===== config.mk =====
export PLATFORM = asap7
export DESIGN_NAME = rng_seq_ctrl
export DESIGN_NICKNAME = d
export VERILOG_FILES = /design/src/rtl/rng_seq_ctrl.sv
export SDC_FILE = /design/constraint.sdc
export NUM_CORES = 1
export LEC_CHECK = 0
export ABC_AREA = 1
export BUFFER_PORTS_ARGS = -buffer_cell BUFx2_ASAP7_75t_R
export CORE_MARGIN = 0.75
export CORE_UTILIZATION = 53
export CORNER = WC
export CTS_CLUSTER_DIAMETER = 10
export DETAILED_ROUTE_END_ITERATION = 8
export GPL_ROUTABILITY_DRIVEN = 1
export PLACE_DENSITY_LB_ADDON = 0.08
export SYNTH_ARGS = -nofsm -noshare
export SYNTH_HDL_FRONTEND = slang
export SYNTH_SLANG_ARGS = --single-unit

===== constraint.sdc =====
# times in ps, capacitances in fF
create_clock -name DOUB_BLF -period 398 [get_ports DOUB_BLF]
set_input_delay 19.9 -clock DOUB_BLF [delete_from_list [all_inputs] [get_ports DOUB_BLF]]
set_output_delay 19.9 -clock DOUB_BLF [all_outputs]
set_load 1 [all_outputs]

===== src/rtl/rng_seq_ctrl.sv =====
// Request sequencer/arbiter for the tag RNG: one flop-driven strobe per op, followed by a settle gap.
// Optional build macro RNG_SEED_GUARD_EN replaces an all-zero seed with 16'hACE1.
module rng_seq_ctrl #(
    parameter int PULSE_W = 2,
    parameter int GAP_W   = 2
) (
    input  logic        DOUB_BLF,
    input  logic        rst_n,
    input  logic        init_req,
    input  logic [15:0] crc_calc,
    input  logic        handle_req,
    input  logic        rn16_req,
    input  logic        rn1_req,
    output logic        init_done,
    output logic [15:0] seed,
    output logic        handle_update,
    output logic        rn16_update,
    output logic        rn1_update,
    output logic        busy,
    output logic        done,
    output logic [1:0]  done_id
);

    typedef enum logic [1:0] {
        IDLE  = 2'd0,
        PULSE = 2'd1,
        GAP   = 2'd2
    } state_t;

    localparam logic [3:0] PULSE_LOAD = 4'(PULSE_W - 1);
    localparam logic [3:0] GAP_LOAD   = 4'(GAP_W - 1);

    state_t      state, state_nxt;
    logic [3:0]  cnt, cnt_nxt;
    logic [1:0]  op_id, op_id_nxt;
    logic [3:0]  pend, pend_nxt;
    logic [3:0]  req_vec;
    logic [3:0]  avail;
    logic        grant;
    logic [1:0]  grant_id;
    logic [3:0]  strobe;
    logic        op_end;

    function automatic logic [15:0] seed_sel(input logic [15:0] crc);
`ifdef RNG_SEED_GUARD_EN
        // An all-zero seed would lock the LFSR up permanently.
        return (crc == 16'h0000) ? 16'hACE1 : crc;
`else
        return crc;
`endif
    endfunction

    // Bit index doubles as op id: 0 init, 1 handle, 2 rn16, 3 rn1.
    assign req_vec = {rn1_req, rn16_req, handle_req, init_req};
    assign avail   = pend | req_vec;
    assign grant   = (state == IDLE) && (|avail);
    assign op_end  = (state == GAP) && (cnt == 4'd0);

    always_comb begin
        grant_id = 2'd0;
        if (avail[0])      grant_id = 2'd0;
        else if (avail[1]) grant_id = 2'd1;
        else if (avail[2]) grant_id = 2'd2;
        else if (avail[3]) grant_id = 2'd3;
    end

    always_ff @(posedge DOUB_BLF or negedge rst_n) begin
        if (!rst_n) begin
            state <= IDLE;
            cnt   <= 4'd0;
            op_id <= 2'd0;
            pend  <= 4'd0;
        end else begin
            state <= state_nxt;
            cnt   <= cnt_nxt;
            op_id <= op_id_nxt;
            pend  <= pend_nxt;
        end
    end

    always_comb begin
        state_nxt = state;
        cnt_nxt   = cnt;
        op_id_nxt = op_id;
        pend_nxt  = avail;
        if (grant) pend_nxt[grant_id] = 1'b0;
        case (state)
            IDLE: begin
                if (grant) begin
                    state_nxt = PULSE;
                    cnt_nxt   = PULSE_LOAD;
                    op_id_nxt = grant_id;
                end
            end
            PULSE: begin
                if (cnt == 4'd0) begin
                    state_nxt = GAP;
                    cnt_nxt   = GAP_LOAD;
                end else begin
                    cnt_nxt = cnt - 4'd1;
                end
            end
            GAP: begin
                if (cnt == 4'd0) state_nxt = IDLE;
                else             cnt_nxt   = cnt - 4'd1;
            end
            default: begin
                state_nxt = IDLE;
                cnt_nxt   = 4'd0;
            end
        endcase
    end

    always_comb begin
        busy = (state != IDLE) | (|pend);
    end

    // Strobes feed RNG clock pins, so they come straight from flops decoded off the next state.
    always_ff @(posedge DOUB_BLF or negedge rst_n) begin
        if (!rst_n) begin
            strobe  <= 4'd0;
            done    <= 1'b0;
            done_id <= 2'd0;
            seed    <= 16'h0000;
        end else begin
            strobe <= (state_nxt == PULSE) ? (4'b0001 << op_id_nxt) : 4'd0;
            done   <= op_end;
            if (op_end) done_id <= op_id;
            if (grant && (grant_id == 2'd0)) seed <= seed_sel(crc_calc);
        end
    end

    assign init_done     = strobe[0];
    assign handle_update = strobe[1];
    assign rn16_update   = strobe[2];
    assign rn1_update    = strobe[3];

endmodule


### After elaboration in Yosys (flattened, before gate mapping)

Index checks and enable logic that the tools add are counted.

* muxes and demuxes: 18
* reduce and logical (&&, ||, !) cells: 11
* shift operators: 1
* eq/ne operators: 5
* magnitude comparators: 2
* add/subtract/negate cells: 1
* bitwise operators: 4

Operator list (count)
* 2-to-1 mux 4 bit: 5
* 2-to-1 mux 2 bit: 9
* one-hot mux 4 bit (3 select lines): 1
* OR reduction 4 bit: 2
* one-hot mux 2 bit (3 select lines): 1
* AND 4 bit: 1
* == test 2 x 1 -> 1 bit (second input constant): 2
* logical AND 1 bit: 4
* zero test 2 bit: 2
* zero test 4 bit: 1
* inequality test 2 bit (second input constant): 2
* inverter 4 bit: 1
* bitwise OR 4 bit: 1
* left shift 1 x 2 -> 4 bit (first input constant): 1
* subtractor 4 x 1 -> 4 bit (second input constant): 1
* < comparator 2 x 3 -> 1 bit (second input constant): 1
* demux 1 bit (select 2 bit): 1
* == test 2 bit (second input constant): 1
* greater-or-equal comparator 2 x 1 -> 1 bit (second input constant): 1
* AND reduction 2 bit: 1
* nonzero test 2 bit: 1
* 2-to-1 mux 1 bit: 1
* bitwise OR 1 bit: 1

* logic and storage cells: 50
* output and inout bits: 24
* input port bits: 22
* register bits after elaboration: 35

### Longest topological paths before layout

Gate-level depths: netlist of run 1.

* depth in word-level cells: 12
* depth in mapped cells: 8
* gate-level depth less buffers: 8

### Least setup slack after synthesis of run 1

No wires, ideal clock.

* path type: register to register
* start point: reg state[1]
* end point: reg seed[0]
* cell stages (with the launch flop): 6
* clock period less this slack: 363.5 ps
* path slack: 34.5 ps
* data required time: 363.4 ps
* data arrival time: 328.9 ps
* setup time: 34.6 ps
* buffers on the path: 1
* cells stage by stage: DFFASRHQNx1 > NAND2x2 > INVx2 > NAND2x2 > BUFx3 > AO21x1

* word-level cells in the longest chain between the ends: 3

RTL lines
* from (decl): RTL line 33 `state_t state, state_nxt;`
* from (signal assigned): RTL line 74 `state <= state_nxt;`
* zero test 2 bit: RTL line 56 `assign grant = (state == IDLE) && (|avail);`
* logical AND 1 bit: RTL line 56
* logical AND 1 bit: RTL line 129 `if (grant && (grant_id == 2'd0)) seed <= seed_sel(crc_calc);`
* to (signal assigned): RTL line 129
* to (decl): RTL line 15 `output logic [15:0] seed,`

No other way between the ends.
A chain may end at the register's enable or synchronous reset.

### Final worst setup path of run 1

* start point: reg state[0]
* end point: reg seed[2]

Same word-level chain as after synthesis.

==> results of run 1 <==
-- layer usage --
layer,vias up,global-route usage [%],part of all wire [%]
M1,727,-,-
M2,999,17.8,35
M3,91,18.0,51
M4,31,3.48,10
M5,0,2.53,3.8
M6,0,0,0
M7,-,0,0
-- cells by family (layout without fill, tap and decap cells) --
family / after synthesis / in the layout / share of synthesized area (%)
xor gates and xnor gates: 1 / 1 / 0.624
other: 1 / 35 / 0.170
DFF: 35 / 35 / 51.6
AOI/OAI and AO/OA: 36 / 36 / 14.5
buffers and inverters: 45 / 118 / 9.13
and+or+nand+nor: 62 / 62 / 24.0
-- through the flow --
step	util, %	area, um^2
final	72.7	33.9
after global placement	68.0	31.7
after floorplan	-	27.2
after global routing	72.7	33.9
after detailed placement	68.0	31.7
after CTS	72.7	33.9
-- what timing repair did --
action | CTS | global route
hold buffers | 20 | 0
setup buffers | 0 | 0
hold endpoints to repair | 54 | 0
setup endpoints to repair | 0 | 0
-- cell type report --
class | instances | area (um^2) | share of cell area, %
Multi-Input combinational cell | 99 | 10.1 | 29.7
Tap cell | 50 | 1.46 | 4.30
Tie cell | 35 | 1.53 | 4.51
Clock buffer | 8 | 0.714 | 2.11
Inverter | 41 | 1.85 | 5.46
Timing Repair Buffer | 69 | 5.03 | 14.8
Sequential cell | 35 | 13.3 | 39.1
-- placed cells by master, fill, tap and decap left out --
cell type	n
NOR2x1	20
INVx3	1
AO21x1	19
DFFASRHQNx1	35
TIEHIx1	35
OAI21x1	9
BUFx10	1
AND3x1	16
NOR2x2	2
INVx2	2
AOI211x1	2
INVx1	38
AOI21x1	3
XOR2x2	1
OR5x1	1
NAND2x2	7
NAND3x2	1
BUFx2	76
NAND2x1	10
AND2x2	5
OA21x2	3
-- power groups by stage --
stage               Clock (mW)  Sequential (mW)  Combinational, mW
floorplan                    0           0.0635            0.00859
global placement             0           0.0636             0.0158
detailed placement           0           0.0637             0.0158
CTS                     0.0481           0.0619             0.0185
global route            0.0502           0.0620             0.0198
finish                  0.0475           0.0619             0.0185
-- flip-flops by register name (all words and copies together) (netlist names) --
register / cells
done_id: 2
cnt: 4
state: 2
done: 1
seed: 16
strobe: 4
pend: 4
op_id: 2
-- worst max-delay path by stage --
stage / startpoint / to / slack (ps) / cells past startpoint
6_report: state[0] / seed[2] / 23 / 5
5_1_grt: pend[0] / strobe[3] / 6 / 7
4_1_cts: state[0] / seed[7] / 23 / 5
3_5_place_dp: state[0] / seed[7] / 32 / 5
3_3_place_gp: pend[0] / strobe[3] / 30 / 7
2_1_floorplan: state[1] / seed[0] / 35 / 5
-- critical path, stage by stage, from the launching register on --
cell and delay (ps):
DFFASRHQNx1 117, NAND2x2 41, INVx2 32, BUFx2 74, AND3x1 54, AO21x1 27
==> flow_summary.ini, run 1 <==
[outcome]
status = complete, no violations

[final_layout]
area_growth_pct = 31.9
nets = 308
stdcell_count = 337
fill_cells = 251
drive_gt1_share_pct = 34.5
diodes = 0

[worst_setup_path]
worst_ep_arrival_time_ps = 422
cp_max_fo = 17
r2r-end = seed[2]
cp.required_ps = 445
reg2reg_slack_ps = 23
crit_type = flip-flop to flip-flop
worstRegToRegCells = 5
crit_path_end_kind = flip-flop
cp-start-kind = flip-flop
r2r-start = state[0]

[routing]
m4_length_um = 45
wire_per_inst_um = 1.31
route.detailed.drc = 0
drt-total-wl_um = 442
drtPass1Iterations = 4
dr_wl_m3_um = 225
num_vias = 1848
wl_m2_um = 153
drtIter0Drc = 14
via_per_inst = 5.48
postRouteAntennaNets = 0

[timing]
min_period_ps = 375
slew_violations = 0
max_freq_mhz = 2670
tightest_slew_ps = 235
final.setup_skew_ps = 8.01
fin_crit_sh_pct = 94.2
hold_viol = 0
fin_ws_ps = 23.2
slew_headroom_pct = 26.6
whs_ps = 1.94
rsz0062_at_grt = no
setup_viol = 0
tns_ps = 0

[placement]
io_buffer_count = 45
dp.cells = 309
dp_slack_ps = 31.9
hpwl_um = 329
routabilityCongestion = 0.537

[power_and_ir_drop]
intPower_uw = 91.3
switching_share_pct = 28.3
combPwrFrac_pct = 14.5
max-vdd-ir-drop_uv = 1110
powerDensity_nw_per_um2 = 3770
p_total_uw = 128
power.switching_uw = 36.2
p_seq_share_pct = 48.4
power_leakage_nw = 331
p_clk_share_pct = 37.2

[logic_synthesis]
yosys_register_bits = 35
synth_top_area_share_pct = 51.6
syn_area_um2 = 25.7
ys_seq_area_share_pct = 51.6
yosysWarnings = 1
synthFlopType = DFFASRHQNx1
ys_types = 22
yosys-top-cells-area = DFFASRHQNx1 (52%), NOR2x1 (6.8%), AO21x1 (6.5%)
yosysTopAreaCell = DFFASRHQNx1
post-synth-top-count-cell = INVx1
synth.avg_cell_area_um2 = 0.143
ys_top_cells_by_count = INVx1 (38), DFFASRHQNx1 (35), NOR2x1 (20)
synthCells = 180
async_reset_ff_share_pct = 100

[grt]
grt_pass1_wl_um = 761
track_usage_pct = 8.58
grt-ovfl-total = 0
grt_max_degree = 36
grt_pass1_vias = 1826

[clock_tree]
clkTransAtPathRegs_ps = 50
numCtsBuffers = 5
cts-root-buf = BUFx2
insertion_delay_ps = 76
cts_sinks = 35
htreeDepth = 2
cts_buffer_depth = 2
cts_resized = 0
cts_tree = done

[die]
die_height_um = 8.47
initial_core_util_pct = 55.1
dieWidth_um = 8.47
core_um2 = 46.7
design.die.area_um2 = 71.7
pin_count = 46
core.rowCount = 25

[hold_path]
hold_path_class = input port to async pin

[job]
maxCapViolCount = 0
No activity file was read; power rests on OpenSTA's default activity.
==> inputs of run 2 (changes only) <==
Settings changed: CTS_BUF_LIST set to BUFx8_ASAP7_75t_R.
==> run 2 against run 1 <==
Sequential power rose by 0.8%; die area did not move; register-to-register slack improved by 5 ps; critical endpoint unchanged; via count fell by 5.0%; largest power group unchanged; global-route usage fell by 0.36 points; critical path depth did not move; count of clock-buffer cells in the layout fell by 3; clock power rose by 29%; clock skew fell by 4.1 ps; wire length fell by 3.2%.
==> flow_summary.ini, run 2 (synthesized netlist as in run 1, its figures left out) <==
[timing]
tns_ps = 0
whs_ps = 0.377
slew_headroom_pct = 27.3
setup_viol = 0
fin_crit_sh_pct = 93.0
max_freq_mhz = 2700
hold_viol = 0
final.setup_skew_ps = 3.94
min_period_ps = 370
slew_violations = 0
rsz0062_at_grt = no
tightest_slew_ps = 233

[power_and_ir_drop]
intPower_uw = 103
combPwrFrac_pct = 11.4
power_leakage_nw = 319
p_seq_share_pct = 44.8
powerDensity_nw_per_um2 = 4260
max-vdd-ir-drop_uv = 1700
power.switching_uw = 36.6
switching_share_pct = 26.2
p_clk_share_pct = 43.8

[worst_setup_path]
slowest_stage = DFFASRHQNx1
crit_buf_inv = 2
r2r-start = state[0]
reg2reg_slack_ps = 28
worst_ep_arrival_time_ps = 406
crit_type = flip-flop to flip-flop
r2r-end = seed[2]
cp.required_ps = 433
worstRegToRegCells = 5
crit_family = flip-flops
cp_slowest_stage_delay_ps = 108
cp_max_fo = 17
crit_path_end_kind = flip-flop
cp_cell_sequence = NAND2x2 > INVx2 > BUFx2 > AND3x1 > AO21x1
cp-start-kind = flip-flop

[clock_tree]
cts_sinks = 35
postCtsSetupRepairBufs = 0
insertion_delay_ps = 67
clkTransAtPathRegs_ps = 22
htreeDepth = 2
numCtsBuffers = 5
cts_tree = done
cts_buffer_depth = 2
cts_resized = 0
cts_hold_repair.buffers = 0
cts-root-buf = BUFx8

[final_layout]
regMostFlops = seed
drive_gt1_share_pct = 28.8
final_common_cell = BUFx2
nets = 288
diodes = 0
fill_cells = 266
area_growth_pct = 27.4
final_cell_mix = BUFx2 (49), INVx1 (40), DFFASRHQNx1 (35), TIEHIx1 (35), NOR2x1 (20)
largest_reg_flops = 16

[routing]
wire_per_inst_um = 1.35
drt-total-wl_um = 428
postRouteAntennaNets = 0
drtPass1Iterations = 3
via_per_inst = 5.54
route.detailed.drc = 0
m4_length_um = 44
num_vias = 1756
drtIter0Drc = 21
dr_wl_m3_um = 214
wl_m2_um = 151

[grt]
grt_pass1_wl_um = 730
grt_max_degree = 36
grt_pass1_vias = 1718
grt-ovfl-total = 0
track_usage_pct = 8.21

[job]
maxCapViolCount = 0

[die]
die_height_um = 8.47
pin_count = 46
dieWidth_um = 8.47
core_um2 = 46.7
design.die.area_um2 = 71.7
core.rowCount = 25
initial_core_util_pct = 55.1

[placement]
io_buffer_count = 45
hpwl_um = 329
routabilityCongestion = 0.537

[outcome]
status = complete, no violations

[hold_path]
hold_path_class = input port to async pin
==> run 2: changes by cell type in the layout (fill, tap and decap cells not counted) <==
cell and delta:
BUFx2 -27, BUFx10 -1, BUFx8 +5, INVx1 +2, INVx2 +1
==> run 2: how the worst max path moves through the flow <==
stage,startpoint,to,cells past startpoint
finish,state[0],seed[2],5
detailed placement,state[0],seed[7],5
global placement,pend[0],strobe[3],7
global route,pend[0],strobe[3],7
floorplan,state[1],seed[0],5
CTS,pend[0],strobe[3],7
==> run 2: worst register-to-register path: cells and delay by family (launching register included) <==
kind                   cells  stage delay (ps)
and+or+nand+nor            2               97
buffers and inverters      2              107
DFF                        1              108
AOI/OAI and AO/OA          1               27
==> run 2: final cells by class <==
class                           instances  area [um^2]  area share, %
Sequential cell                        35         13.3           40.5
Multi-Input combinational cell         99         10.1           30.7
Timing Repair Buffer                   49         3.57           10.9
Inverter                               41         1.85           5.65
Tie cell                               35         1.53           4.67
Tap cell                               50         1.46           4.45
Clock buffer                            5        0.875           2.67
Clock inverter                          3        0.146          0.445
==> run 2: power by group through the flow <==
stage	Combinational (mW)	Clock [mW]	Sequential, mW
2_1_floorplan	0.00859	0	0.0635
4_1_cts	0.0159	0.0620	0.0625
3_3_place_gp	0.0158	0	0.0636
6_report	0.0159	0.0611	0.0624
3_5_place_dp	0.0158	0	0.0637
5_1_grt	0.0171	0.0646	0.0625
==> run 2: routing by layer <==
| metal | GRT usage [%] | vias up | share of wire, % |
|---|---|---|---|
| M3 | 16.9 | 84 | 50 |
| M1 | - | 687 | - |
| M7 | 0 | - | 0 |
| M6 | 0 | 0 | 0 |
| M5 | 2.53 | 0 | 4.4 |
| M2 | 17.4 | 955 | 35 |
| M4 | 3.36 | 30 | 10 |
==> run 2: metrics by stage <==
stage          cells  total power, mW  worst slack [ps]  util (%)  area, um^2
2_1_floorplan    214           0.0721              34.5         -        27.2
3_3_place_gp     309           0.0794              29.6      68.0        31.7
3_5_place_dp     309           0.0795              31.9      68.0        31.7
4_1_cts          317            0.140              29.5      70.2        32.8
5_1_grt          317            0.144              13.3      70.2        32.8
6_report         317            0.139              27.7      70.2        32.8
